==> src/rtl/carry_look_ahead_adder_4bit_pkg.sv <==
// Shared constants and elaboration helpers for the carry-lookahead adder family.
// The slice width is fixed at 4. Wider adders are built from whole slices.
package adder_pkg;

    localparam int GROUP_W = 4;

    // True when w can be tiled exactly by 4-bit lookahead slices.
    function automatic bit width_ok(input int w);
        return (w > 0) && ((w % GROUP_W) == 0);
    endfunction

endpackage

==> src/rtl/carry_look_ahead_adder_4bit_if.sv <==
// Operand/result bundle for the registered carry-lookahead adder.
// There is no handshake: operands are sampled on every rising edge and the
// result is valid one cycle later. p_out/g_out are combinational from a/b.
interface carry_look_ahead_adder_4bit_if #(
    parameter int WIDTH = 4
);

    logic [WIDTH-1:0] a;
    logic [WIDTH-1:0] b;
    logic             c_in;
    logic [WIDTH-1:0] s;
    logic             c_out;
    logic             p_out;
    logic             g_out;

    modport master (
        output a,
        output b,
        output c_in,
        input  s,
        input  c_out,
        input  p_out,
        input  g_out
    );

    modport slave (
        input  a,
        input  b,
        input  c_in,
        output s,
        output c_out,
        output p_out,
        output g_out
    );

endinterface

==> src/rtl/carry_look_ahead_adder_4bit_cla_group4.sv <==
// Purely combinational 4-bit carry-lookahead slice.
// Exports group propagate/generate for a second lookahead level above it.
module cla_group4 (
    input  logic [3:0] a,
    input  logic [3:0] b,
    input  logic       cin,
    output logic [3:0] s,
    output logic       gp,
    output logic       gg
);

    logic [3:0] p;
    logic [3:0] g;
    logic       c1;
    logic       c2;
    logic       c3;

    assign p = a ^ b;
    assign g = a & b;

    // Each carry is a flat sum of products so depth stays constant per bit.
    assign c1 = g[0]
              | (p[0] & cin);
    assign c2 = g[1]
              | (p[1] & g[0])
              | (p[1] & p[0] & cin);
    assign c3 = g[2]
              | (p[2] & g[1])
              | (p[2] & p[1] & g[0])
              | (p[2] & p[1] & p[0] & cin);

    assign s = p ^ {c3, c2, c1, cin};

    assign gp = p[3] & p[2] & p[1] & p[0];
    assign gg = g[3]
              | (p[3] & g[2])
              | (p[3] & p[2] & g[1])
              | (p[3] & p[2] & p[1] & g[0]);

endmodule

==> src/rtl/carry_look_ahead_adder_4bit.sv <==
// Registered carry-lookahead adder: WIDTH/4 slices joined by a second lookahead
// level, with {c_out, s} registered and p_out/g_out left combinational.
module carry_look_ahead_adder_4bit
    import adder_pkg::*;
#(
    parameter int WIDTH = 4
) (
    input  logic                          clk,
    input  logic                          rst_n,
    carry_look_ahead_adder_4bit_if.slave  bus
);

    localparam int NG = WIDTH / GROUP_W;

    if (!width_ok(WIDTH)) begin : g_width_check
        $error("carry_look_ahead_adder_4bit: WIDTH must be a positive multiple of 4");
    end

    // Carry into group j from the group terms below it. Every j is computed
    // independently and flattens to one AND-OR level over (GP, GG).
    function automatic logic carry_into(
        input logic [NG-1:0] gp_v,
        input logic [NG-1:0] gg_v,
        input logic          cin_v,
        input int            j
    );
        logic acc;
        logic run;
        acc = 1'b0;
        run = 1'b1;
        for (int k = j - 1; k >= 0; k--) begin
            acc = acc | (run & gg_v[k]);
            run = run & gp_v[k];
        end
        acc = acc | (run & cin_v);
        return acc;
    endfunction

    logic [NG-1:0]    gp;
    logic [NG-1:0]    gg;
    logic [NG:0]      gc;
    logic [WIDTH-1:0] sum;
    logic [WIDTH-1:0] s_q;
    logic             c_out_q;

    assign gc[0] = bus.c_in;

    for (genvar j = 0; j < NG; j++) begin : g_grp
        cla_group4 u_grp (
            .a   (bus.a[GROUP_W*j +: GROUP_W]),
            .b   (bus.b[GROUP_W*j +: GROUP_W]),
            .cin (gc[j]),
            .s   (sum[GROUP_W*j +: GROUP_W]),
            .gp  (gp[j]),
            .gg  (gg[j])
        );
        assign gc[j+1] = carry_into(gp, gg, bus.c_in, j + 1);
    end

    always_ff @(posedge clk or negedge rst_n) begin
        if (!rst_n) begin
            s_q     <= '0;
            c_out_q <= 1'b0;
        end else begin
            s_q     <= sum;
            c_out_q <= gc[NG];
        end
    end

    assign bus.s     = s_q;
    assign bus.c_out = c_out_q;
    assign bus.p_out = &gp;
    assign bus.g_out = carry_into(gp, gg, 1'b0, NG);

endmodule

==> src/flat_wrapper.sv <==
// flat-port wrapper written by rule: the top's interface ports become plain ports
module carry_look_ahead_adder_4bit_flat import adder_pkg::*;
#(
    parameter int WIDTH = 4
)
  (clk, rst_n, bus_a, bus_b, bus_c_in, bus_s, bus_c_out, bus_p_out, bus_g_out);
  carry_look_ahead_adder_4bit_if #(.WIDTH(WIDTH)) bus_i ();
  input  logic clk;
  input  logic rst_n;
  input wire logic [$bits(bus_i.a)-1:0] bus_a;
  input wire logic [$bits(bus_i.b)-1:0] bus_b;
  input wire logic [$bits(bus_i.c_in)-1:0] bus_c_in;
  output wire logic [$bits(bus_i.s)-1:0] bus_s;
  output wire logic [$bits(bus_i.c_out)-1:0] bus_c_out;
  output wire logic [$bits(bus_i.p_out)-1:0] bus_p_out;
  output wire logic [$bits(bus_i.g_out)-1:0] bus_g_out;
  assign bus_i.a = bus_a;
  assign bus_i.b = bus_b;
  assign bus_i.c_in = bus_c_in;
  assign bus_s = bus_i.s;
  assign bus_c_out = bus_i.c_out;
  assign bus_p_out = bus_i.p_out;
  assign bus_g_out = bus_i.g_out;
  carry_look_ahead_adder_4bit #(.WIDTH(WIDTH)) u_core (.clk(clk), .rst_n(rst_n), .bus(bus_i));
endmodule
==> config.mk <==
export PLATFORM = ihp-sg13g2
export DESIGN_NAME = carry_look_ahead_adder_4bit_flat
export DESIGN_NICKNAME = d
export VERILOG_FILES = /design/src/rtl/carry_look_ahead_adder_4bit_pkg.sv /design/src/rtl/carry_look_ahead_adder_4bit_if.sv /design/src/rtl/carry_look_ahead_adder_4bit_cla_group4.sv /design/src/rtl/carry_look_ahead_adder_4bit.sv /design/src/flat_wrapper.sv
export SDC_FILE = /design/constraint.sdc
export NUM_CORES = 1
export LEC_CHECK = 0
export BUFFER_PORTS_ARGS = -buffer_cell sg13g2_buf_2
export CAP_MARGIN = 5
export CORE_AREA = 18 18 81 84
export DETAILED_ROUTE_END_ITERATION = 16
export DIE_AREA = 0 0 99 102
export PLACE_DENSITY = 0.33
export SYNTH_ARGS = -nofsm -noshare
export SYNTH_HDL_FRONTEND = slang
export SYNTH_SLANG_ARGS = --single-unit
==> constraint.sdc <==
create_clock -name clk -period 0.8 [get_ports clk]
set_input_delay 0.04 -clock clk [delete_from_list [all_inputs] [get_ports clk]]
set_output_delay 0.04 -clock clk [all_outputs]
set_load 0.05 [all_outputs]
# Word level (Yosys, flattened, before mapping)
# Cells that the tools add are included.
[op_classes] n_bitwise=29
[ops] operator="bitwise AND 1 bit" count=16
[ops] operator="OR 1 bit" count=10
[ops] operator="bitwise XOR 4 bit" count=2
[ops] operator="bitwise AND 4 bit" count=1
[totals] wordCells=31 out_inout_bits=7 ff_bits=5 inputBits=11

# Logic depth before layout (Yosys ltp)
# Gate-level depths: netlist of run 1.
[logic_depth] depth_word=6 mapped_depth=4 depth_no_buf=4

# By module
# A second synthesis of run 1 with hierarchy kept.
[hier_totals] hier_cells=43 hier_area_um2=640.4
[modules_own_cells] mod="cla_group4" seq_area_each_um2=0.0 n_inst=1 cells_per_inst=37 area_each_um2=382.8
[modules_own_cells] mod="carry_look_ahead_adder_4bit" seq_area_each_um2=244.9 n_inst=1 cells_per_inst=6 area_each_um2=257.6

# Least setup slack after synthesis of run 1
# No wires, ideal clock.
[synth_path] path_kind="in2out" startpoint="in bus_a[3]" endpoint="out bus_g_out" path_slack_ns=-0.013 n_path_buf=0 path_stages=4 required_time_ns=0.760 t_arrival_ns=0.773 path_cell_list="xnor2_1 -> nor2_1 -> nand2_1 -> o21ai_1"
[synth_between] elab_chain_len=5 elab_cells_between_ends=10 classes_between="bitwise: 10"
[synth_lines] element="start, declared" line="flat_wrapper.sv:10" source="input wire logic [$bits(bus_i.a)-1:0] bus_a;"
[synth_lines] element="bitwise XOR 4 bit" line="carry_look_ahead_adder_4bit_cla_group4.sv:18" source="assign p = a ^ b;"
[synth_lines] element="bitwise AND 1 bit (on tied branches)" line="carry_look_ahead_adder_4bit_cla_group4.sv:36, carry_look_ahead_adder_4bit_cla_group4.sv:37, carry_look_ahead_adder_4bit_cla_group4.sv:38"
[synth_lines] element="OR 1 bit (tied with other cells)" line="carry_look_ahead_adder_4bit_cla_group4.sv:36" source="| (p[3] & g[2])"
[synth_lines] element="OR 1 bit / bitwise AND 1 bit (equally long branches)" line="carry_look_ahead_adder_4bit_cla_group4.sv:37, carry_look_ahead_adder_4bit_cla_group4.sv:38"
[synth_lines] element="OR 1 bit *" line="carry_look_ahead_adder_4bit_cla_group4.sv:38" source="| (p[3] & p[2] & p[1] & g[0]);"
[synth_lines] element="end, declared" line="flat_wrapper.sv:16" source="output wire logic [$bits(bus_i.g_out)-1:0] bus_g_out;"
# Mark *: on every way between the ends. The rest lies on a longest branch, timed or not.

# Worst setup path in the final report of run 1
[layout_path] startpoint="in bus_a[1]" endpoint="out bus_g_out"
[layout_between] elab_chain_len=4 elab_cells_between_ends=7 classes_between="bitwise: 7"
[layout_lines] element="bitwise AND 4 bit / bitwise XOR 4 bit (equally long branches)" line="carry_look_ahead_adder_4bit_cla_group4.sv:19, carry_look_ahead_adder_4bit_cla_group4.sv:18"
[layout_lines] element="bitwise AND 1 bit (on tied branches)" line="carry_look_ahead_adder_4bit_cla_group4.sv:37, carry_look_ahead_adder_4bit_cla_group4.sv:38"
[layout_lines] element="OR 1 bit / bitwise AND 1 bit (equally long branches)" line="carry_look_ahead_adder_4bit_cla_group4.sv:37, carry_look_ahead_adder_4bit_cla_group4.sv:38"
[layout_lines] element="OR 1 bit *" line="carry_look_ahead_adder_4bit_cla_group4.sv:38"
# Marked as above.

==> flow_metrics.env, run 1 <==
export IMPL_status="finished clean"
export IMPL_routed_wl_mm=1.51
export IMPL_slew_limit_headroom_pct=93.8
export IMPL_nWellTaps=0
export IMPL_min_delay_path_class="input port to flop"
export IMPL_die_w_um=99
export IMPL_period_share_pct=91.3
export IMPL_insertedDiodeCount=0
export IMPL_place_congestion=0.483
export IMPL_max_freq_ghz=1.37
export IMPL_rows=17
export IMPL_critPathKind="input port to output pin"
export IMPL_power_static_leakage_nw=196
export IMPL_ys_seq_area_share_pct=38.4
export IMPL_final_cell_mix="buf_2, o21ai_1, nand2_1, xnor2_1, dfrbpq_1"
export IMPL_clk_pin_slew_ps=30
export IMPL_timing_hold_ws_ps=82.4
export IMPL_netlist_area_leader_share_pct=38.4
export IMPL_viasPerCell=5.13
export IMPL_cts_sinks=5
export IMPL_synth_area_top_cells="dfrbpq_1, o21ai_1, xnor2_1"
export IMPL_dp_hpwl_mm=1.30
export IMPL_netlist_area_um2=639
export IMPL_holdPathStages=2
export IMPL_tightest_slew_ps=156
export IMPL_layout_drive_gt1_share_pct=30.4
export IMPL_synth_seq_cells=5
export IMPL_clk_path_buf_depth=2
export IMPL_holdCritStartpoint="bus_c_in"
export IMPL_path_buf_inv=2
export IMPL_ys_warnings_count=1
export IMPL_grt_overflow_total=0
export IMPL_drc=0
export IMPL_path_max_fanout=6
export IMPL_whs_endpoint="u_core.bus.s[0]$_DFF_PN0_"
export IMPL_final_cells=69
export IMPL_coreArea_um2=4010
export IMPL_power_mw=0.767
export IMPL_syn_num_nets=55
export IMPL_crit_start="bus_a[1]"
export IMPL_synthesis_instances=44
export IMPL_antenna_found_initial=0
export IMPL_io_buffers=17
export IMPL_dp_cells=65
export IMPL_crit_chain="buf_2, xnor2_1, nor2_1, nand2_1, o21ai_1, buf_4"
export IMPL_fin_ws_ps=69.8
export IMPL_final_nets=81
export IMPL_cts_tree="done"
export IMPL_first_pass_iters=3
export IMPL_slowest_delay_ps=150
export IMPL_grt_pass1_wl_mm=2.34
export IMPL_wl_per_cell_um=21.8
export IMPL_cts_buffers=3
export IMPL_clockRootBuffer="buf_2"
export IMPL_die_h_um=102
export IMPL_synth_avg_cell_area_um2=14.5
export IMPL_max_cap_viol_count=0
export IMPL_start_util_pct=15.9
export IMPL_power_density_nw_per_um2=892
export IMPL_fin_setup_tns_ps=0
export IMPL_setup_viol=0
export IMPL_final_common_cell="buf_2"
export IMPL_grt_max_degree=8
export IMPL_grt_util_all_layers_pct=2.26
export IMPL_yosys_area_top_type="dfrbpq_1"
export IMPL_worstPathArrival_ps=690
export IMPL_rsz0062_at_grt="false"
export IMPL_ant_nets=0
export IMPL_drv_fanout=0
export IMPL_critPathTopFamily="buffers and inverters"
export IMPL_h_tree_depth=1
export IMPL_die_area_um2=10100
export IMPL_ir_drop_uv=2420
export IMPL_timing_hold_violations_final=0
export IMPL_final_util_pct=21.4
export IMPL_grt_pass1_vias=375
export IMPL_yosysUniqueCellTypes=17
export IMPL_maxSlewViolCount=0
export IMPL_place_ws_ps=52.5
export IMPL_dpl_cell_area_um2=822
export IMPL_drt_iter0_markers=21
export IMPL_start_kind="input port"
export IMPL_post_route_min_period_ps=730
export IMPL_critical_path_required_ps=760
export IMPL_crit_path_end_kind="output pin"
export IMPL_fin_area_um2=860
export IMPL_syn_to_final_growth_pct=34.7
export IMPL_vias=354
export IMPL_crit_path_top_delay_cell="buf_4"
export IMPL_io_pins=18
-- layer usage --
metal	vias to the layer above	global-route usage [%]	wire length, µm
Metal3	0	3.49	701
Metal2	147	5.78	803
Metal1	207	-	-
Metal4	0	0	0
Metal5	-	0	0
-- timing repair --
| item | CTS | global route |
|---|---|---|
| hold buffers | 0 | 0 |
| setup endpoints to repair | 0 | 1 |
| setup buffers | 0 | 0 |
| gates resized for setup | 0 | 1 |
-- cell usage after synthesis --
cell type	count
nand2b_1	1
nand2_1	8
and2_1	1
xnor2_1	5
nor3_1	1
nor3_2	1
inv_1	1
nand3_1	1
dfrbpq_1	5
or2_1	1
nand4_1	1
a221oi_1	1
xor2_1	2
nor2_1	3
o21ai_1	8
nand3b_1	2
a22oi_1	2
-- flip-flops by register name, indices dropped and copies added, names as in the netlist --
register / cells
u_core.bus.c_out: 1
u_core.bus.s: 4
-- worst max path at each step --
| stage | end | slack (ps) | depth (start not counted) |
|---|---|---|---|
| final | bus_g_out | 70 | 6 |
| after global placement | bus_g_out | 50 | 6 |
| after detailed placement | bus_g_out | 50 | 6 |
| after floorplan | bus_g_out | -10 | 4 |
| after CTS | bus_g_out | 50 | 6 |
| after global routing | bus_g_out | 0.9 | 6 |
-- power breakdown --
part	internal [mW]	switching [mW]	total [mW]
combinational	0.0834	0.157	0.241
clock	0.0771	0.0600	0.137
sequential	0.384	0.00503	0.389
-- final cells by class --
class                   count  area, µm²
multi-input cells          38        388
inverters                   1       5.44
clock buffers               3       27.2
flip-flops and latches      5        245
clock inverters             1       5.44
repair buffers             21        189
fillers                   307       3150
-- cell families after synthesis --
group,count (synthesis),synth area share (%)
and+or+nand+nor,20,27.8
xor gates and xnor gates,7,15.9
buffers and inverters,1,0.852
DFF,5,38.4
AOI/OAI and AO/OA,11,17.0
Power figures use the tool's default switching activity.
==> inputs of run 2 (changes only) <==
--- a/config.mk
+++ b/config.mk
@@ -13,4 +13,5 @@
 export PLACE_DENSITY = 0.33
 export SYNTH_ARGS = -nofsm -noshare
 export SYNTH_HDL_FRONTEND = slang
+export SYNTH_HIERARCHICAL = 1
 export SYNTH_SLANG_ARGS = --single-unit
==> run 2 against run 1 <==
  * Final cell count grew 10%
  * Sequential share of layout area is 3.5 points lower
  * Global-route usage grew 0.094 points
  * First-iteration DRC count grew 110%
  * Clock power grew 3%
  * Total power rose by 4.1%
  * Critical path type unchanged
  * Critical endpoint unchanged
  * Largest power group unchanged
  * Highest routed layer is now Metal4
==> flow_metrics.env, run 2 <==
export IMPL_viasPerCell=4.95
export IMPL_power_mw=0.798
export IMPL_power_static_leakage_nw=191
export IMPL_dpl_cell_area_um2=893
export IMPL_rows=17
export IMPL_path_max_fanout=5
export IMPL_final_nets=88
export IMPL_yosys_area_top_type="dfrbpq_1"
export IMPL_slew_limit_headroom_pct=93.7
export IMPL_worstPathArrival_ps=690
export IMPL_drt_iter0_markers=44
export IMPL_largest_register_ffs=4
export IMPL_maxSlewViolCount=0
export IMPL_max_freq_ghz=1.37
export IMPL_tightest_slew_ps=158
export IMPL_dp_cells=69
export IMPL_start_util_pct=16.0
export IMPL_final_cells=76
export IMPL_final_common_cell="buf_2"
export IMPL_drv_fanout=0
export IMPL_layout_drive_gt1_share_pct=28.9
export IMPL_synth_seq_cells=5
export IMPL_clk_pin_slew_ps=40
export IMPL_drc=0
export IMPL_die_area_um2=10100
export IMPL_grt_max_degree=7
export IMPL_io_pins=18
export IMPL_yosysUniqueCellTypes=17
export IMPL_coreArea_um2=4010
export IMPL_syn_to_final_growth_pct=53.3
export IMPL_nWellTaps=0
export IMPL_critical_path_required_ps=760
export IMPL_min_delay_path_class="input port to flop"
export IMPL_timing_hold_violations_final=0
export IMPL_ys_warnings_count=5
export IMPL_whs_endpoint="u_core/bus.s[0]$_DFF_PN0_"
export IMPL_synth_area_top_cells="dfrbpq_1, xnor2_1, o21ai_1"
export IMPL_start_kind="input port"
export IMPL_grt_pass1_vias=434
export IMPL_clk_path_buf_depth=2
export IMPL_fin_setup_tns_ps=0
export IMPL_die_w_um=99
export IMPL_power_density_nw_per_um2=813
export IMPL_critPathKind="input port to output pin"
export IMPL_place_congestion=0.458
export IMPL_fin_ws_ps=68.3
export IMPL_synth_ff_type="dfrbpq_1"
export IMPL_cts_buffers=3
export IMPL_netlist_area_um2=640
export IMPL_status="finished clean"
export IMPL_grt_util_all_layers_pct=2.36
export IMPL_holdBufCountCts=0
export IMPL_ir_drop_uv=1100
export IMPL_cts_sinks=5
export IMPL_synthesis_instances=43
export IMPL_crit_path_end_kind="output pin"
export IMPL_period_share_pct=91.5
export IMPL_insertedDiodeCount=0
export IMPL_h_tree_depth=1
export IMPL_wl_per_cell_um=19.7
export IMPL_holdCritStartpoint="bus_c_in"
export IMPL_holdPathStages=2
export IMPL_clockRootBuffer="buf_2"
export IMPL_ant_nets=0
export IMPL_place_ws_ps=13.4
export IMPL_die_h_um=102
export IMPL_fin_area_um2=982
export IMPL_antenna_found_initial=0
export IMPL_ys_seq_area_share_pct=38.2
export IMPL_cts_tree="done"
export IMPL_vias=376
export IMPL_first_pass_iters=4
export IMPL_setup_viol=0
export IMPL_final_cell_mix="buf_2, buf_1, o21ai_1, dfrbpq_1, xnor2_1"
export IMPL_grt_pass1_wl_mm=2.53
export IMPL_max_cap_viol_count=0
export IMPL_dp_hpwl_mm=1.27
export IMPL_syn_num_nets=54
export IMPL_synth_avg_cell_area_um2=14.9
export IMPL_synth_most_common_cell="o21ai_1"
export IMPL_post_route_min_period_ps=732
export IMPL_io_buffers=17
export IMPL_netlist_area_leader_share_pct=38.2
export IMPL_synth_common_cells="o21ai_1, dfrbpq_1, xnor2_1, nand2_1, nand4_1"
export IMPL_routed_wl_mm=1.50
export IMPL_grt_overflow_total=0
run 2: cell types whose count changed after synthesis, sizes merged, moves of 2 or more:
cell / change
a21o: +2
inv: +2
nand2: -4
o21ai: -2
nand4: +3
run 2: final cells by class:
type | instances | area (µm²)
inverters | 3 | 16.3
repair buffers | 29 | 308
clock inverters | 1 | 5.44
flip-flops and latches | 5 | 245
fillers | 301 | 3030
clock buffers | 3 | 27.2
multi-input cells | 35 | 379
run 2: worst max-delay path, stage by stage:
cell and delay, ps:
buf_2 80, xor2_1 140, nand3_1 120, o21ai_1 140, buf_4 160
run 2: cell families after synthesis:
kind of cell	Yosys count	share of synthesized area, %
and+or+nand+nor	18	27.5
DFF	5	38.2
xor gates and xnor gates	7	15.9
AOI/OAI and AO/OA	10	15.9
buffers and inverters	3	2.55
run 2: per-stage QoR:
step	hold WS [ps]	utilization, %
global placement	229	22.3
detailed placement	230	22.3
finish	74.0	24.5
floorplan	124	-
global route	74.5	24.5
CTS	75.5	23.1
run 2: worst max-delay path by stage:
stage	cells after the start	from	end	slack, ps
3_5_place_dp	6	bus_b[3]	u_core/bus.s[3]$_DFF_PN0_	10
5_1_grt	5	bus_b[1]	bus_g_out	-10
4_1_cts	6	bus_b[3]	bus_g_out	20
3_3_place_gp	6	bus_b[3]	u_core/bus.s[3]$_DFF_PN0_	6
6_report	5	bus_b[1]	bus_g_out	70
2_1_floorplan	5	bus_b[3]	u_core/bus.c_out$_DFF_PN0_	-280
run 2: per-layer routing:
metal	up-vias	GRT usage, %	wire (µm)
Metal5	-	0	0
Metal4	0	0	30
Metal3	4	3.01	556
Metal2	147	6.82	908
Metal1	225	-	-
run 2: power by group:
part | switching [mW] | internal (mW) | total (mW)
clock network | 0.0632 | 0.0772 | 0.141
logic | 0.159 | 0.109 | 0.268
registers | 0.00503 | 0.384 | 0.389
total | 0.227 | 0.571 | 0.798
run 2: what timing repair did:
item | 4_1_cts | 5_1_grt
gates resized for setup | 0 | 3
hold endpoints to repair | 0 | 0
setup buffers | 0 | 3
endpoints found under the setup margin | 0 | 2
==> inputs of run 3 (changes only) <==
--- a/config.mk
+++ b/config.mk
@@ -5,12 +5,12 @@
 export SDC_FILE = /design/constraint.sdc
 export NUM_CORES = 1
 export LEC_CHECK = 0
-export BUFFER_PORTS_ARGS = -buffer_cell sg13g2_buf_2
 export CAP_MARGIN = 5
 export CORE_AREA = 18 18 81 84
 export DETAILED_ROUTE_END_ITERATION = 16
 export DIE_AREA = 0 0 99 102
-export PLACE_DENSITY = 0.33
+export DONT_BUFFER_PORTS = 1
+export PLACE_DENSITY = 0.3
 export SYNTH_ARGS = -nofsm -noshare
 export SYNTH_HDL_FRONTEND = slang
 export SYNTH_HIERARCHICAL = 1
==> run 3 against run 2 <==
  * Final area down 23%
  * Worst hold slack worse by 35 ps
  * Clock power about the same
  * Clock-buffer cell count unchanged
  * Via count down 18%
  * Combinational power down 56%
  * Die area unchanged
  * Sequential cell count unchanged
  * First-iteration DRC count down 43%
  * Non-clock buffer count down 23
  * Sequential share of layout area up 7.7 points
==> flow_metrics.env, run 3 (synthesized netlist as in run 2, its figures left out) <==
export IMPL_status="finished clean"
export IMPL_ir_drop_uv=1340
export IMPL_start_kind="input port"
export IMPL_fin_setup_tns_ps=0
export IMPL_path_max_fanout=3
export IMPL_grt_util_all_layers_pct=2.03
export IMPL_max_cap_viol_count=0
export IMPL_cts_setup_buffers=0
export IMPL_syn_to_final_growth_pct=17.3
export IMPL_slew_limit_headroom_pct=91.2
export IMPL_nWellTaps=0
export IMPL_rows=17
export IMPL_ant_nets=0
export IMPL_grt_pass1_vias=333
export IMPL_die_w_um=99
export IMPL_clk_path_buf_depth=2
export IMPL_wl_per_cell_um=26.0
export IMPL_final_common_cell="o21ai_1"
export IMPL_layout_drive_gt1_share_pct=7.55
export IMPL_maxSlewViolCount=0
export IMPL_grt_max_degree=8
export IMPL_vias=310
export IMPL_first_pass_iters=3
export IMPL_drc=0
export IMPL_power_static_leakage_nw=206
export IMPL_die_area_um2=10100
export IMPL_final_nets=65
export IMPL_h_tree_depth=1
export IMPL_power_density_nw_per_um2=959
export IMPL_max_freq_ghz=1.44
export IMPL_place_congestion=0.498
export IMPL_insertedDiodeCount=0
export IMPL_grt_overflow_total=0
export IMPL_cts_tree="done"
export IMPL_start_util_pct=16.0
export IMPL_dr_wl_metal4_um=0
export IMPL_antenna_found_initial=0
export IMPL_cts_sinks=5
export IMPL_grt_pass1_wl_mm=2.15
export IMPL_setup_viol=0
export IMPL_final_cell_mix="o21ai_1, dfrbpq_1, xnor2_1"
export IMPL_fin_area_um2=751
export IMPL_timing_hold_ws_ps=39.5
export IMPL_largest_register_ffs=4
export IMPL_rsz0062_at_grt="false"
export IMPL_io_buffers=0
export IMPL_die_h_um=102
export IMPL_critical_path_required_ps=760
export IMPL_tightest_slew_ps=220
export IMPL_worstPathArrival_ps=660
export IMPL_io_pins=18
export IMPL_routed_wl_mm=1.38
export IMPL_drv_fanout=0
export IMPL_dp_hpwl_mm=1.15
export IMPL_min_delay_path_class="input port to flop"
export IMPL_drt_iter0_markers=25
export IMPL_place_ws_ps=73.7
export IMPL_post_route_min_period_ps=696
export IMPL_crit_path_end_kind="output pin"
export IMPL_cts_resized=0
export IMPL_dpl_cell_area_um2=686
export IMPL_coreArea_um2=4010
export IMPL_viasPerCell=5.85
export IMPL_period_share_pct=87.0
export IMPL_clk_pin_slew_ps=30
export IMPL_wl_metal2_um=716
export IMPL_critPathKind="input port to output pin"
export IMPL_wl_metal3_um=659
export IMPL_timing_hold_violations_final=0
export IMPL_clockRootBuffer="buf_2"
export IMPL_cts_buffers=3
export IMPL_fin_ws_ps=104
-- run 3: final cells by class --
cell class                      instances  area [µm²]
Fill cell                             295        3260
Multi-Input combinational cell         35         379
Sequential cell                         5         245
Timing Repair Buffer                    6        78.0
Clock buffer                            3        27.2
Inverter                                3        16.3
Clock inverter                          1        5.44
-- run 3: through the flow --
stage	power [mW]	util, %	std cells
after floorplan	0.544	-	43
after global placement	0.583	17.1	47
after detailed placement	0.582	17.1	47
after CTS	0.731	18.7	53
after global routing	0.754	18.7	53
final	0.720	18.7	53
-- run 3: power by group --
part / internal, mW / switching, mW
sequential: 0.385 / 0.0780
clock: 0.0772 / 0.0613
combinational: 0.0595 / 0.0594
total: 0.522 / 0.199
-- run 3: routing by layer --
metal   vias up  share of wire (%)  GRT usage (%)
Metal1      178                  -              -
Metal2      132                 52           5.17
Metal3        0                 48           3.16
Metal4        0                  0              0
Metal5        -                  0              0
-- run 3: final timing paths --
kind,startpoint,endpoint,cells past startpoint
worst max-delay path,bus_b[3],bus_g_out,6
max in group asynchronous,rst_n,u_core/bus.s[0]$_DFF_PN0_,1
min in group asynchronous,rst_n,u_core/bus.s[3]$_DFF_PN0_,1
worst min-delay path,bus_c_in,u_core/bus.c_out$_DFF_PN0_,1
-- run 3: what timing repair did --
item | CTS | global route
endpoints found under the setup margin | 0 | 0
hold endpoints to repair | 6 | 0
hold buffers | 2 | 0
-- run 3: worst max-delay path, stage by stage --
cell	delay (ps)
xnor2_1	90
inv_1	70
nand3_1	110
o21ai_1	140
buf_1	110
buf_8	90
